[config.mk]
export PLATFORM = ihp-sg13g2
export DESIGN_NAME = clock_edge_tracker
export DESIGN_NICKNAME = d
export VERILOG_FILES = /design/src/rtl/clock_edge_tracker.sv
export SDC_FILE = /design/constraint.sdc
export NUM_CORES = 1
export LEC_CHECK = 0
export BUFFER_PORTS_ARGS = -buffer_cell sg13g2_buf_4
export CAP_MARGIN = 25
export CORE_MARGIN = 20
export CORE_UTILIZATION = 51
export DETAILED_ROUTE_END_ITERATION = 16
export GPL_ROUTABILITY_DRIVEN = 0
export PLACE_DENSITY = 0.81
export SLEW_MARGIN = 20
export SYNTH_ARGS = -nofsm -noshare
export SYNTH_HDL_FRONTEND = slang
export SYNTH_SLANG_ARGS = --single-unit
[constraint.sdc]
create_clock -name clk_in -period 1.14 [get_ports clk_in]
set_clock_uncertainty 0.05 [all_clocks]
set_input_delay 0 -clock clk_in [delete_from_list [all_inputs] [get_ports clk_in]]
set_output_delay 0 -clock clk_in [all_outputs]
set_load 0.01 [all_outputs]
[src/rtl/clock_edge_tracker.sv]
`default_nettype none
// ============================================================================
// Module      : clock_edge_tracker
// Description : Brings an external slow clock (codec bit/word clock or a
//               divided clock from another domain) into the clk_in domain.
//               Produces one-cycle rising/falling strobes, measures the
//               rising-to-rising period in clk_in cycles and tracks
//               lock / loss of the external clock.
// Revision    : 1.0 - initial release
// ----------------------------------------------------------------------------
// Configuration macro:
//   CLOCK_EDGE_TRACKER_DEGLITCH_EN - when defined, a run-length filter sits
//   after the synchroniser; clk_sync only follows a level that the last
//   synchroniser stage has held for DeglitchCycles consecutive cycles.
//
// Parameters:
//   SyncStages     - synchroniser depth on clk_ext (2..4)
//   PeriodWidth    - width of the elapsed counter and the period output
//   TimeoutCycles  - clk_in cycles without a rising strobe before loss
//                    (2 .. 2^PeriodWidth-1)
//   DeglitchCycles - filter length when the filter is compiled in (1..15)
//
// Ports:
//   clk_in       in   system clock
//   rst          in   asynchronous, active-high reset
//   clk_ext      in   external clock, asynchronous to clk_in
//   clk_sync     out  synchronised (optionally filtered) clk_ext
//   clk_rising   out  one-cycle strobe on a 0->1 of clk_sync
//   clk_falling  out  one-cycle strobe on a 1->0 of clk_sync
//   period       out  last measured rising-to-rising interval
//   period_valid out  one-cycle pulse when period is updated
//   locked       out  high while consecutive periods are being measured
//   timeout      out  one-cycle pulse when loss of clk_ext is declared
// ============================================================================
module clock_edge_tracker #(
  parameter int SyncStages     = 2,
  parameter int PeriodWidth    = 16,
  parameter int TimeoutCycles  = 65535,
  parameter int DeglitchCycles = 2
) (
  input  logic                   clk_in,
  input  logic                   rst,
  input  logic                   clk_ext,
  output logic                   clk_sync,
  output logic                   clk_rising,
  output logic                   clk_falling,
  output logic [PeriodWidth-1:0] period,
  output logic                   period_valid,
  output logic                   locked,
  output logic                   timeout
);

  localparam logic [PeriodWidth-1:0] c_TIMEOUT = PeriodWidth'(TimeoutCycles);
  localparam logic [PeriodWidth-1:0] c_ONE     = PeriodWidth'(1);

  // --------------------------------------------------------------------------
  // Elaboration-time parameter guards
  // --------------------------------------------------------------------------
  if (SyncStages < 2 || SyncStages > 4) begin : g_bad_sync_stages
    $error("clock_edge_tracker: SyncStages must be in 2..4");
  end
  if (TimeoutCycles < 2 || TimeoutCycles > (2 ** PeriodWidth) - 1) begin : g_bad_timeout
    $error("clock_edge_tracker: TimeoutCycles out of range for PeriodWidth");
  end
  if (DeglitchCycles < 1 || DeglitchCycles > 15) begin : g_bad_deglitch
    $error("clock_edge_tracker: DeglitchCycles must be in 1..15");
  end

  // --------------------------------------------------------------------------
  // Synchroniser chain: bit 0 samples clk_ext, the top bit is the safe copy.
  // --------------------------------------------------------------------------
  logic [SyncStages-1:0] sync_q;
  logic                  sync_last;

  always_ff @(posedge clk_in or posedge rst) begin
    if (rst) begin
      sync_q <= '0;
    end else begin
      sync_q <= {sync_q[SyncStages-2:0], clk_ext};
    end
  end

  assign sync_last = sync_q[SyncStages-1];

  // --------------------------------------------------------------------------
  // Optional run-length deglitch filter
  // --------------------------------------------------------------------------
  logic sync_level;

`ifdef CLOCK_EDGE_TRACKER_DEGLITCH_EN
  logic       filt_q;
  logic [3:0] run_q;

  // run_q counts consecutive cycles the synchroniser output has disagreed
  // with the filtered level; the level flips on the DeglitchCycles-th one.
  // Any return to the current level before that discards the run.
  always_ff @(posedge clk_in or posedge rst) begin
    if (rst) begin
      filt_q <= 1'b0;
      run_q  <= 4'd0;
    end else if (sync_last == filt_q) begin
      run_q <= 4'd0;
    end else if (run_q == 4'(DeglitchCycles - 1)) begin
      filt_q <= sync_last;
      run_q  <= 4'd0;
    end else begin
      run_q <= run_q + 4'd1;
    end
  end

  assign sync_level = filt_q;
`else
  assign sync_level = sync_last;
`endif

  // --------------------------------------------------------------------------
  // Edge strobes: combinational from two registers, so they are one cycle
  // wide and can never be high together.
  // --------------------------------------------------------------------------
  logic clk_sync_dly_q;

  always_ff @(posedge clk_in or posedge rst) begin
    if (rst) begin
      clk_sync_dly_q <= 1'b0;
    end else begin
      clk_sync_dly_q <= sync_level;
    end
  end

  assign clk_sync    = sync_level;
  assign clk_rising  =  sync_level & ~clk_sync_dly_q;
  assign clk_falling = ~sync_level &  clk_sync_dly_q;

  // --------------------------------------------------------------------------
  // Elapsed counter: restarts at 1 after each rising strobe, so during the
  // next strobe cycle it already holds the rising-to-rising distance.
  // --------------------------------------------------------------------------
  logic [PeriodWidth-1:0] elapsed_q;
  logic [PeriodWidth-1:0] elapsed_d;

  always_comb begin
    elapsed_d = elapsed_q;
    if (clk_rising) begin
      elapsed_d = c_ONE;
    end else if (elapsed_q != c_TIMEOUT) begin
      elapsed_d = elapsed_q + c_ONE;
    end
  end

  always_ff @(posedge clk_in or posedge rst) begin
    if (rst) begin
      elapsed_q <= '0;
    end else begin
      elapsed_q <= elapsed_d;
    end
  end

  // --------------------------------------------------------------------------
  // Lock FSM with registered outputs. A strobe coinciding with a saturated
  // counter is treated as a valid period, not a loss.
  // --------------------------------------------------------------------------
  typedef enum logic [1:0] {
    ST_UNLOCKED  = 2'd0,
    ST_MEASURING = 2'd1,
    ST_LOCKED    = 2'd2
  } state_t;

  state_t                 state_q;
  logic [PeriodWidth-1:0] period_q;
  logic                   period_valid_q;
  logic                   locked_q;
  logic                   timeout_q;

  always_ff @(posedge clk_in or posedge rst) begin
    if (rst) begin
      state_q        <= ST_UNLOCKED;
      period_q       <= '0;
      period_valid_q <= 1'b0;
      locked_q       <= 1'b0;
      timeout_q      <= 1'b0;
    end else begin
      period_valid_q <= 1'b0;
      timeout_q      <= 1'b0;
      case (state_q)
        ST_UNLOCKED: begin
          if (clk_rising) begin
            state_q <= ST_MEASURING;
          end
        end
        ST_MEASURING, ST_LOCKED: begin
          if (clk_rising) begin
            state_q        <= ST_LOCKED;
            locked_q       <= 1'b1;
            period_q       <= elapsed_q;
            period_valid_q <= 1'b1;
          end else if (elapsed_q == c_TIMEOUT) begin
            state_q   <= ST_UNLOCKED;
            locked_q  <= 1'b0;
            timeout_q <= 1'b1;
          end
        end
        default: begin
          state_q  <= ST_UNLOCKED;
          locked_q <= 1'b0;
        end
      endcase
    end
  end

  assign period       = period_q;
  assign period_valid = period_valid_q;
  assign locked       = locked_q;
  assign timeout      = timeout_q;

endmodule
`default_nettype wire

Word-level counts from Yosys, hierarchy flattened
Index checks and enable logic that the tools add are counted.

word-level totals
  bits in registers = 40
  bits of input ports = 3
  output and inout bits = 22
  word-level logic and storage cells = 40

cells by class
  add/subtract/negate cells = 1
  equality and inequality tests = 6
  muxes and demuxes = 14
  bitwise gates (word level) = 5
  reductions and logical operators = 6

operator list
  kind                   count
  $mux 16                2
  $add 16x1->16 const B  1
  $eq 16x16->1 const B   1
  $ne 16x16->1 const B   1
  $mux 1                 7
  $mux 2                 3
  $reduce_and 2->1       3
  $pmux 2 s2             1
  $ne 3x3->1 const B     1
  $not 1->1              3
  $and 1x1->1            2
  $eq 2x1->1 const B     1
  $eq 2x2->1 const B     1
  $logic_not 2->1        1
  $ne 2x2->1 const B     1
  $pmux 1 s2             1
  $reduce_bool 2->1      1
  $reduce_or 2->1        1

Depth between registers and ports, before layout
Gate-level depths: netlist of the first run.

  depth after elaboration = 4
  gate-level depth with buffers = 7

Worst setup path before layout of the first run
OpenSTA, ideal clock, no wires.

  path type = register -> register
  start = register elapsed_q[1]
  end = register elapsed_q[5]
  setup time = 127 ps
  data arrival time = 895 ps
  required time = 963 ps
  path slack = 68 ps
  stages on the path, launching flop included = 7
  period minus slack after synthesis = 1,072 ps
  cell sequence = dfrbpq_1 > and4_1 > buf_2 > nand3_1 > or3_1 > buf_4 > a21oi_1

on the way
  cells in the longest elaborated chain, start to end = 3
  elaborated cells between the ends (all ways) = 5
  classes of those cells = add/sub: 1; eq/ne: 1; mux: 2; reduce/logical: 1

ends and longest elaborated chain
  item                    RTL line  text
  start, declared         138       logic [PeriodWidth-1:0] elapsed_q;
  start signal, assigned  154       elapsed_q <= elapsed_d;
  $add 16x1->16           146       elapsed_d = elapsed_q + c_ONE;
  $mux 16                 145       end else if (elapsed_q != c_TIMEOUT) begin
  $mux 16                 143       if (clk_rising) begin

Parallel ways exist; a longest one is shown, timed or not. The select of a mux whose other input is x is not followed.
A chain may end at the register's enable or synchronous reset.

Final worst setup path of the first run
  start = register elapsed_q[12]
  end = register state_q[1]

on the way
  cells in the longest elaborated chain, start to end = 3

ends and longest elaborated chain
  item                        RTL line  text
  $eq 16x16->1                196       end else if (elapsed_q == c_TIMEOUT) begin
  $ne 3x3->1 (no line)        --
  $reduce_and 2->1 (no line)  --
  end signal, assigned        192       state_q <= ST_LOCKED;
  end signal, assigned        197       state_q <= ST_UNLOCKED;
  end signal, assigned        203       state_q <= ST_UNLOCKED;
  end, declared               168       state_t state_q;

No other way between the ends.

==> insert_results.sql, run 1 <==
INSERT INTO impl_metrics (metric_group, metric, value, unit) VALUES
('sta', 'drv_slew', '0', ''),
('critical_path', 'most_repeated_library_cell_on_the_critical_path', 'o21ai_1', ''),
('logic_synthesis', 'post_synth_inst_count', '151', ''),
('floorplanning', 'placement_rows', '20', ''),
('grt', 'globalRoute.totalOverflow', '0', ''),
('detailed_routing', 'first_iter_violations', '107', ''),
('final_layout', 'proportion_of_layout_cells_with_a_drive_suffix_above_1', '0.2569', ''),
('cts', 'worst_setup_hold_path_clk_slew', '0.04', 'ns'),
('final_layout', 'final_cell_area', '0.003970', 'sq mm'),
('power', 'ir_drop', '9068', 'uV'),
('detailed_routing', 'wl_metal2', '2990', 'um'),
('sta', 'setup_violation_total_in_the_final_timing_report', '7', ''),
('logic_synthesis', 'synth.yosys.warnings', '1', ''),
('critical_path', 'worstSetupPathType', 'reg -> reg', ''),
('final_layout', 'mostFrequentLayoutCells', 'buf_1, buf_4, dfrbpq_1, mux2_1, a21oi_1', ''),
('detailed_routing', 'num_vias', '1442', ''),
('cts', 'clk-insertion-delay-late', '0.22', 'ns'),
('sta', 'max-slew-margin-rel', '0.9137', ''),
('critical_path', 'ff2ff_path_depth', '4', ''),
('placement', 'dp.final_hpwl', '4188', 'um'),
('floorplanning', 'die_w', '119.2', 'um'),
('grt', 'pin_count_of_the_biggest_net_entering_global_routing', '9', ''),
('final_layout', 'layout-area-overhead-vs-synth', '24.04', '%'),
('grt', 'grt.total_usage', '0.05534', ''),
('detailed_routing', 'route.detailed.drc', '0', ''),
('floorplanning', 'initial_core_util', '0.5378', ''),
('floorplanning', 'core-area', '0.005951', 'sq mm'),
('placement', 'placement.io_buffers', '24', ''),
('grt', 'first_global_vias', '1364', ''),
('final_layout', 'instances_no_fill', '218', ''),
('critical_path', 'worst_r2r_startpoint', 'elapsed_q[12]$_DFFE_PP0P_', ''),
('sta', 'max_freq', '829.9', 'MHz'),
('outcome', 'failing_checks', 'setup timing', ''),
('cts', 'cts_made_buffers', '9', ''),
('critical_path', 'worst_path_largest_cell_delay', '0.34', 'ns'),
('worst_hold_path', 'min-delay-path-class', 'in -> async', ''),
('critical_path', 'crit_start', 'elapsed_q[12]$_DFFE_PP0P_', ''),
('critical_path', 'cp_data_arrival_time', '1.24', 'ns'),
('sta', 'post-route-worst-setup-slack', '-0.06503', 'ns'),
('critical_path', 'required_time_at_the_endpoint_of_the_critical_path', '1.18', 'ns'),
('logic_synthesis', 'synth.net_count', '154', ''),
('sta', 'fin_worst_hold_slack', '0.06451', 'ns'),
('power', 'power.density_cell_area', '841.4', 'mW/mm^2'),
('floorplanning', 'pin_count', '25', ''),
('logic_synthesis', 'postSynthAreaPerCell', '21.20', 'sq um'),
('critical_path', 'timing.critical_path.slowest_stage_cell', 'or4_1', ''),
('sta', 'hold_viol_final', '0', ''),
('final_layout', 'insertedDiodeCount', '0', ''),
('floorplanning', 'die_area', '0.01421', 'sq mm'),
('sta', 'pins_over_their_fanout_limit', '0', ''),
('detailed_routing', 'wirelength', '5595', 'um'),
('power', 'total_power', '3.340', 'mW'),
('logic_synthesis', 'ys_types', '29', ''),
('cts', 'clock-sinks', '40', ''),
('floorplanning', 'dieHeight', '119.2', 'um'),
('sta', 'fin_crit', '1.205', 'ns'),
('logic_synthesis', 'ys_seq_area_frac', '0.6122', ''),
('detailed_routing', 'routed_wire_length_per_instance', '25.67', 'um'),
('logic_synthesis', 'postSynthRegisterBits', '40', ''),
('cts', 'clock_root_buffer', 'buf_4', ''),
('outcome', 'result_of_the_run', 'finished, violations left', ''),
('grt', 'wire_length_of_the_first_global_routing_pass', '8604', 'um'),
('grt', 'antenna_found_initial', '0', ''),
('critical_path', 'timing.critical_path.fanout_max', '6', ''),
('cts', 'htree_levels', '3', ''),
('floorplanning', 'number_of_tap_cells_inserted', '0', ''),
('sta', 'fin_tns_setup', '-0.1819', 'ns'),
('placement', 'numPlacedInstances', '201', ''),
('sta', 'period_utilization_post_route', '1.057', ''),
('detailed_routing', 'first_pass_iters', '4', ''),
('sta', 'unrepaired_setup_endpoints_after_global_routing', 'yes', '');
==> synthesized netlist by cell type <==
master    number  area share
dfrbpq_1      40        0.61
mux2_1        14       0.079
a21oi_1       13       0.037
nand2_1        9       0.020
nand4_1        8       0.027
nand3_1        7       0.020
inv_1          5      0.0085
o21ai_1        5       0.014
xor2_1         5       0.023
nand2b_1       4       0.011
nor3_1         4       0.011
xnor2_1        4       0.018
and2_1         3      0.0085
buf_1          3      0.0068
buf_4          3       0.014
nor2_1         3      0.0068
nor4_1         3       0.010
a21o_1         2      0.0079
and3_1         2      0.0079
and4_1         2      0.0091
buf_2          2      0.0057
nor2b_1        2      0.0057
or4_1          2      0.0091
a221oi_1       1      0.0045
mux2_2         1      0.0062
nand2b_2       1      0.0045
nand3b_1       1      0.0040
or2_2          1      0.0034
or3_1          1      0.0040
==> through the flow <==
stage                     setup slack [ns]    util
after global routing              -0.09477  0.6671
after detailed placement           0.01744  0.6259
after floorplan                    0.06758       -
final                             -0.06503  0.6671
after CTS                        -0.006791  0.6506
after global placement             0.07931  0.6259
==> critical path: cells and delay by family, from the launching register on <==
| family | cells | cell delay (ns) |
|---|---|---|
| DFF | 1 | 0.21 |
| AOI/OAI and AO/OA | 2 | 0.23 |
| and+or+nand+nor | 2 | 0.57 |
==> layer usage <==
metal	share of wire	up-vias	global-route usage
Metal4	0.047	0	0
Metal5	0	-	0
Metal3	0.42	64	0.07976
Metal1	-	704	-
Metal2	0.53	674	0.1511
==> cell families (layout without fill, tap and decap cells) <==
family	Yosys count	in the layout	synth area share
muxes	15	15	0.08560
buffers and inverters	13	80	0.03458
xor gates and xnor gates	9	9	0.04082
AOI/OAI and AO/OA	21	21	0.06349
and+or+nand+nor	53	53	0.1633
DFF	40	40	0.6122
==> sequential cells by signal (all words and copies together), names as in the netlist <==
| signal | flops |
|---|---|
| elapsed_q | 16 |
| period | 16 |
| state_q | 2 |
| sync_q | 2 |
| clk_sync_dly_q | 1 |
| locked | 1 |
| period_valid | 1 |
| timeout | 1 |
==> path summary, 6_finish.rpt <==
| path | end | slack (ns) |
|---|---|---|
| max in group asynchronous | period[9]$_DFFE_PP0P_ | 0.67 |
| min in group clk_in | sync_q[1]$_DFF_PP0_ | 0.15 |
| max | state_q[1]$_DFFE_PP0P_ | -0.07 |
| max reg2reg | state_q[1]$_DFFE_PP0P_ | -0.07 |
| min | elapsed_q[3]$_DFFE_PP0P_ | 0.06 |
| min reg2reg | sync_q[1]$_DFF_PP0_ | 0.15 |
==> layout make-up <==
class | instances | area, sq um
multi-input combinational | 98 | 1154
clock buffer | 9 | 130.6
sequential | 40 | 1980
inverter | 5 | 27.22
fill | 279 | 1981
timing repair buffer | 66 | 678.6
==> repair_timing <==
item                       CTS  global route
pin swaps                    0             7
hold buffers                 1             0
setup endpoints to repair    3            22
hold endpoints to repair     1             0
resized for setup            0            16
setup buffers                0             7
==> power breakdown <==
| group | internal, mW | total, mW | switching (mW) |
|---|---|---|---|
| Combinational | 0.296 | 0.515 | 0.219 |
| Sequential | 2.15 | 2.24 | 0.0880 |
| Clock | 0.289 | 0.585 | 0.296 |
No activity file was read; power rests on OpenSTA's default activity.
==> run 2: changes to the inputs <==
Settings changed: BUFFER_PORTS_ARGS -buffer_cell sg13g2_buf_4 to -buffer_cell sg13g2_buf_2.
==> insert_results.sql, run 2 (same netlist as run 1, synthesis figures left out) <==
INSERT INTO impl_metrics (metric_group, metric, value, unit) VALUES
('outcome', 'result_of_the_run', 'finished, violations left', ''),
('outcome', 'failing_checks', 'setup timing', ''),
('floorplanning', 'number_of_tap_cells_inserted', '0', ''),
('grt', 'pin_count_of_the_biggest_net_entering_global_routing', '9', ''),
('sta', 'post-route-worst-setup-slack', '-0.02779', 'ns'),
('cts', 'worst_setup_hold_path_clk_slew', '0.04', 'ns'),
('power', 'ir_drop', '18670', 'uV'),
('power', 'total_power', '3.260', 'mW'),
('grt', 'grt.total_usage', '0.05264', ''),
('sta', 'drv_slew', '0', ''),
('power', 'power.density_cell_area', '863.5', 'mW/mm^2'),
('cts', 'clk-insertion-delay-late', '0.22', 'ns'),
('sta', 'fin_crit', '1.168', 'ns'),
('final_layout', 'final_common_cell', 'dfrbpq_1', ''),
('detailed_routing', 'first_iter_violations', '65', ''),
('sta', 'max_freq', '856.3', 'MHz'),
('grt', 'antenna_found_initial', '0', ''),
('detailed_routing', 'routed_wire_length_per_instance', '25.00', 'um'),
('worst_hold_path', 'min-delay-path-class', 'in -> async', ''),
('sta', 'period_utilization_post_route', '1.024', ''),
('cts', 'htree_levels', '3', ''),
('floorplanning', 'pin_count', '25', ''),
('floorplanning', 'die_w', '119.2', 'um'),
('detailed_routing', 'antenna_left', '0', ''),
('run', 'maxCapViolations', '0', ''),
('detailed_routing', 'wirelength', '5201', 'um'),
('sta', 'hold_viol_final', '0', ''),
('sta', 'max-slew-margin-rel', '0.9125', ''),
('final_layout', 'insertedDiodeCount', '0', ''),
('final_layout', 'proportion_of_layout_cells_with_a_drive_suffix_above_1', '0.2548', ''),
('critical_path', 'crit_path_start_kind', 'flop', ''),
('cts', 'cts_made_buffers', '9', ''),
('placement', 'dp.final_hpwl', '3989', 'um'),
('cts', 'cts_tree', 'done', ''),
('detailed_routing', 'metal4_length', '85', 'um'),
('sta', 'setup_violation_total_in_the_final_timing_report', '1', ''),
('cts', 'clockBufferDepth', '2', ''),
('placement', 'placement.io_buffers', '24', ''),
('sta', 'fin_tns_setup', '-0.02779', 'ns'),
('detailed_routing', 'route.detailed.drc', '0', ''),
('critical_path', 'cp-end-kind', 'flop', ''),
('detailed_routing', 'top_layer', 'Metal4', ''),
('floorplanning', 'core-area', '0.005951', 'sq mm'),
('critical_path', 'crit_path_cell_trace', 'nand3_1 -> buf_1 -> nor4_1 -> and3_1 -> nor3_1', ''),
('cts', 'clock-sinks', '40', ''),
('critical_path', 'worst_path_largest_cell_delay', '0.23', 'ns'),
('detailed_routing', 'via_per_inst', '6.447', ''),
('grt', 'first_global_vias', '1322', ''),
('cts', 'clock_root_buffer', 'buf_4', ''),
('critical_path', 'required_time_at_the_endpoint_of_the_critical_path', '1.19', 'ns'),
('detailed_routing', 'wl_metal2', '2768', 'um'),
('detailed_routing', 'first_pass_iters', '4', ''),
('sta', 'unrepaired_setup_endpoints_after_global_routing', 'yes', ''),
('sta', 'pins_over_their_fanout_limit', '0', ''),
('floorplanning', 'dieHeight', '119.2', 'um'),
('detailed_routing', 'route.metal3.wl', '2347', 'um'),
('critical_path', 'critPathBufInv', '1', ''),
('floorplanning', 'placement_rows', '20', ''),
('grt', 'wire_length_of_the_first_global_routing_pass', '8251', 'um'),
('critical_path', 'worstSetupPathType', 'reg -> reg', ''),
('floorplanning', 'initial_core_util', '0.5378', ''),
('critical_path', 'r2r_setup_slack', '-0.03', 'ns'),
('final_layout', 'layout-area-overhead-vs-synth', '17.97', '%'),
('detailed_routing', 'num_vias', '1341', ''),
('sta', 'pin_slew_with_the_least_headroom_to_its_limit', '0.2194', 'ns'),
('final_layout', 'post_layout_net_count', '213', ''),
('grt', 'globalRoute.totalOverflow', '0', ''),
('final_layout', 'mostFrequentLayoutCells', 'dfrbpq_1, buf_2, buf_1, mux2_1, a21oi_1', ''),
('critical_path', 'cp_data_arrival_time', '1.21', 'ns'),
('critical_path', 'timing.critical_path.max_delay_family', 'simple AND/OR/NAND/NOR gates', ''),
('floorplanning', 'die_area', '0.01421', 'sq mm'),
('critical_path', 'timing.critical_path.slowest_stage_cell', 'dfrbpq_1', ''),
('critical_path', 'timing.critical_path.fanout_max', '5', ''),
('power', 'leak_pwr', '156.4', 'nW');
==> run 2: cell types whose count changed in the layout (fill, tap and decap cells not counted) <==
cell / delta
buf_4: -24
dfrbpq_2: -6
dfrbpq_1: +6
buf_1: -13
buf_8: +1
buf_2: +26
==> run 2: report_power, final <==
part	switching, mW	internal, mW
Sequential	0.0816	2.14
Clock	0.283	0.289
Combinational	0.212	0.253
==> run 2: cell type report <==
type                            instances  area [sq um]
Inverter                                5         27.22
Clock buffer                            9         130.6
Fill cell                             301          2175
Multi-Input combinational cell         98          1154
Timing Repair Buffer                   56         495.3
Sequential cell                        40          1969
==> run 2: path summary, 6_finish.rpt <==
check	start	endpoint	depth (start not counted)
min in group clk_in	sync_q[0]$_DFF_PP0_	sync_q[1]$_DFF_PP0_	0
worst max register to register	elapsed_q[6]$_DFFE_PP0P_	elapsed_q[12]$_DFFE_PP0P_	5
max in group asynchronous	rst	elapsed_q[5]$_DFFE_PP0P_	4
worst min-delay path	rst	sync_q[1]$_DFF_PP0_	2
worst min register to register	sync_q[0]$_DFF_PP0_	sync_q[1]$_DFF_PP0_	0
worst max-delay path	elapsed_q[6]$_DFFE_PP0P_	elapsed_q[12]$_DFFE_PP0P_	5
==> run 2: through the flow <==
| step | util | cells | area, sq um | setup slack [ns] | hold WS [ns] |
|---|---|---|---|---|---|
| finish | 0.6345 | 208 | 3776 | -0.02779 | 0.1077 |
| global route | 0.6345 | 208 | 3776 | -0.06975 | 0.1258 |
| CTS | 0.6265 | 207 | 3729 | 0.01891 | 0.1087 |
| detailed placement | 0.6018 | 197 | 3582 | 0.05051 | 0.04756 |
| global placement | 0.6018 | 197 | 3582 | 0.08568 | 0.04259 |
| floorplan | - | 151 | 3201 | 0.06758 | -0.01777 |
==> run 2: layer usage <==
layer,track usage,vias to the layer above
Metal4,0,0
Metal1,-,690
Metal5,0,-
Metal2,0.1310,620
Metal3,0.08534,31
==> run 2: worst reg2reg max path: cells and delay by family, from the launching register on <==
family                 cells  stage delay, ns
and+or+nand+nor            4            0.64
DFF                        1            0.23
buffers and inverters      1            0.13
==> run 2: timing repair <==
item / in CTS / in global routing
setup buffers: 0 / 1
gates resized for setup: 0 / 12
setup endpoints to repair: 0 / 14
hold buffers: 1 / 0
endpoints found under the hold margin: 1 / 0
==> run 3: changes to the inputs <==
Settings changed: SKIP_LAST_GASP from default to 1.
==> insert_results.sql, run 3 (same netlist as run 1, synthesis figures left out) <==
INSERT INTO impl_metrics (metric_group, metric, value, unit) VALUES
('outcome', 'result_of_the_run', 'finished clean', ''),
('detailed_routing', 'wl_metal2', '2715', 'um'),
('detailed_routing', 'metal4_length', '65', 'um'),
('placement', 'placement.io_buffers', '24', ''),
('run', 'maxCapViolations', '0', ''),
('critical_path', 'r2r_setup_slack', '0.02', 'ns'),
('power', 'ir_drop', '18760', 'uV'),
('floorplanning', 'die_w', '119.2', 'um'),
('placement', 'placed_cell_area', '0.003582', 'sq mm'),
('detailed_routing', 'wirelength', '5100', 'um'),
('final_layout', 'insertedDiodeCount', '0', ''),
('critical_path', 'crit_path_start_kind', 'flop', ''),
('grt', 'wire_length_of_the_first_global_routing_pass', '8251', 'um'),
('final_layout', 'mostFrequentLayoutCells', 'dfrbpq_1, buf_2, buf_1, mux2_1, a21oi_1', ''),
('grt', 'pin_count_of_the_biggest_net_entering_global_routing', '9', ''),
('sta', 'pin_slew_with_the_least_headroom_to_its_limit', '0.2553', 'ns'),
('worst_hold_path', 'min-delay-path-class', 'in -> async', ''),
('critical_path', 'cp_data_arrival_time', '1.17', 'ns'),
('cts', 'cts_made_buffers', '9', ''),
('cts', 'htree_levels', '3', ''),
('detailed_routing', 'antenna_left', '0', ''),
('detailed_routing', 'first_pass_iters', '4', ''),
('power', 'cell_int_power', '2.683', 'mW'),
('floorplanning', 'dieHeight', '119.2', 'um'),
('sta', 'max_freq', '889.7', 'MHz'),
('sta', 'hold_viol_final', '0', ''),
('placement', 'dp.final_hpwl', '3989', 'um'),
('final_layout', 'layout-area-overhead-vs-synth', '17.18', '%'),
('power', 'combPwrFrac', '0.142', ''),
('cts', 'clk-insertion-delay-late', '0.22', 'ns'),
('grt', 'antenna_found_initial', '0', ''),
('cts', 'clock_root_buffer', 'buf_4', ''),
('floorplanning', 'pin_count', '25', ''),
('critical_path', 'worstSetupPathType', 'reg -> reg', ''),
('floorplanning', 'core-area', '0.005951', 'sq mm'),
('detailed_routing', 'route.metal3.wl', '2319', 'um'),
('detailed_routing', 'routed_wire_length_per_instance', '24.52', 'um'),
('sta', 'drv_slew', '0', ''),
('power', 'leak_pwr', '158.0', 'nW'),
('power', 'total_power', '3.258', 'mW'),
('sta', 'period_utilization_post_route', '0.9859', ''),
('sta', 'fin_worst_hold_slack', '0.1075', 'ns'),
('power', 'p_switching', '0.5748', 'mW'),
('cts', 'cts_tree', 'done', ''),
('final_layout', 'proportion_of_layout_cells_with_a_drive_suffix_above_1', '0.2356', ''),
('sta', 'fin_crit', '1.124', 'ns'),
('sta', 'pins_over_their_fanout_limit', '0', ''),
('power', 'power.density_cell_area', '868.6', 'mW/mm^2'),
('grt', 'first_global_vias', '1322', ''),
('power', 'p_clk_frac', '0.175', ''),
('sta', 'unrepaired_setup_endpoints_after_global_routing', 'yes', ''),
('cts', 'clockBufferDepth', '2', ''),
('detailed_routing', 'via_per_inst', '6.380', ''),
('cts', 'clock-sinks', '40', ''),
('floorplanning', 'number_of_tap_cells_inserted', '0', ''),
('floorplanning', 'initial_core_util', '0.5378', ''),
('detailed_routing', 'route.detailed.drc', '0', ''),
('critical_path', 'cp-end-kind', 'flop', ''),
('grt', 'globalRoute.totalOverflow', '0', ''),
('final_layout', 'post_layout_net_count', '213', ''),
('power', 'power.share.switching', '0.1764', ''),
('sta', 'setup_violation_total_in_the_final_timing_report', '0', ''),
('sta', 'max-slew-margin-rel', '0.8982', ''),
('floorplanning', 'die_area', '0.01421', 'sq mm'),
('final_layout', 'filler_cell_count', '302', ''),
('floorplanning', 'placement_rows', '20', ''),
('cts', 'worst_setup_hold_path_clk_slew', '0.04', 'ns'),
('final_layout', 'final_cell_area', '0.003750', 'sq mm'),
('critical_path', 'required_time_at_the_endpoint_of_the_critical_path', '1.19', 'ns'),
('critical_path', 'timing.critical_path.fanout_max', '5', ''),
('detailed_routing', 'first_iter_violations', '57', ''),
('grt', 'grt.total_usage', '0.05264', ''),
('final_layout', 'final_common_cell', 'dfrbpq_1', ''),
('power', 'seq_power_share', '0.683', ''),
('detailed_routing', 'num_vias', '1327', '');
-- run 3: metal layers --
| metal | up-vias | part of all wire | GRT usage |
|---|---|---|---|
| Metal5 | - | 0 | 0 |
| Metal4 | 0 | 0.013 | 0 |
| Metal3 | 27 | 0.45 | 0.08534 |
| Metal2 | 612 | 0.53 | 0.1310 |
| Metal1 | 688 | - | - |
-- run 3: metrics by stage --
| stage | setup TNS (ns) | std cells | util | worst slack, ns |
|---|---|---|---|---|
| 6_report | 0 | 208 | 0.6302 | 0.01609 |
| 5_1_grt | -0.2405 | 208 | 0.6302 | -0.07185 |
| 4_1_cts | 0 | 207 | 0.6265 | 0.01891 |
| 3_5_place_dp | 0 | 197 | 0.6018 | 0.05051 |
| 3_3_place_gp | 0 | 197 | 0.6018 | 0.08568 |
| 2_1_floorplan | 0 | 151 | - | 0.06758 |
-- run 3: worst max-delay path, cell delays in order (launching register included) --
cell,delay (ns)
dfrbpq_1,0.20
nand4_1,0.13
buf_4,0.11
nor4_1,0.18
buf_2,0.14
nand4_1,0.13
nand3_1,0.06
-- run 3: power groups by stage --
| stage | clock (mW) | combinational [mW] | sequential [mW] |
|---|---|---|---|
| floorplan | 0 | 0.272 | 2.26 |
| global placement | 0 | 0.457 | 2.23 |
| detailed placement | 0 | 0.467 | 2.24 |
| CTS | 0.592 | 0.473 | 2.22 |
| global route | 0.645 | 0.513 | 2.24 |
| finish | 0.571 | 0.462 | 2.22 |
-- run 3: area by class of cell --
cell class	instances	area (sq um)	share of cell area
sequential	40	1969	0.5249
clock buffer	9	130.6	0.03483
inverter	5	27.22	0.007257
multi-input combinational	98	1130	0.3014
timing repair buffer	56	493.5	0.1316
-- run 3: path summary, 6_finish.rpt --
check | startpoint | to | depth (start not counted)
worst max-delay path | elapsed_q[3]$_DFFE_PP0P_ | elapsed_q[11]$_DFFE_PP0P_ | 6
worst min-delay path | rst | sync_q[1]$_DFF_PP0_ | 2
worst max register to register | elapsed_q[3]$_DFFE_PP0P_ | elapsed_q[11]$_DFFE_PP0P_ | 6
worst min register to register | sync_q[0]$_DFF_PP0_ | sync_q[1]$_DFF_PP0_ | 0
max in group asynchronous | rst | elapsed_q[5]$_DFFE_PP0P_ | 4
min in group clk_in | sync_q[0]$_DFF_PP0_ | sync_q[1]$_DFF_PP0_ | 0
-- run 3: timing repair --
item / 4_1_cts / 5_1_grt
setup buffers: 0 / 1
hold endpoints to repair: 1 / 0
resized for setup: 0 / 8
hold buffers: 1 / 0
endpoints found under the setup margin: 0 / 14
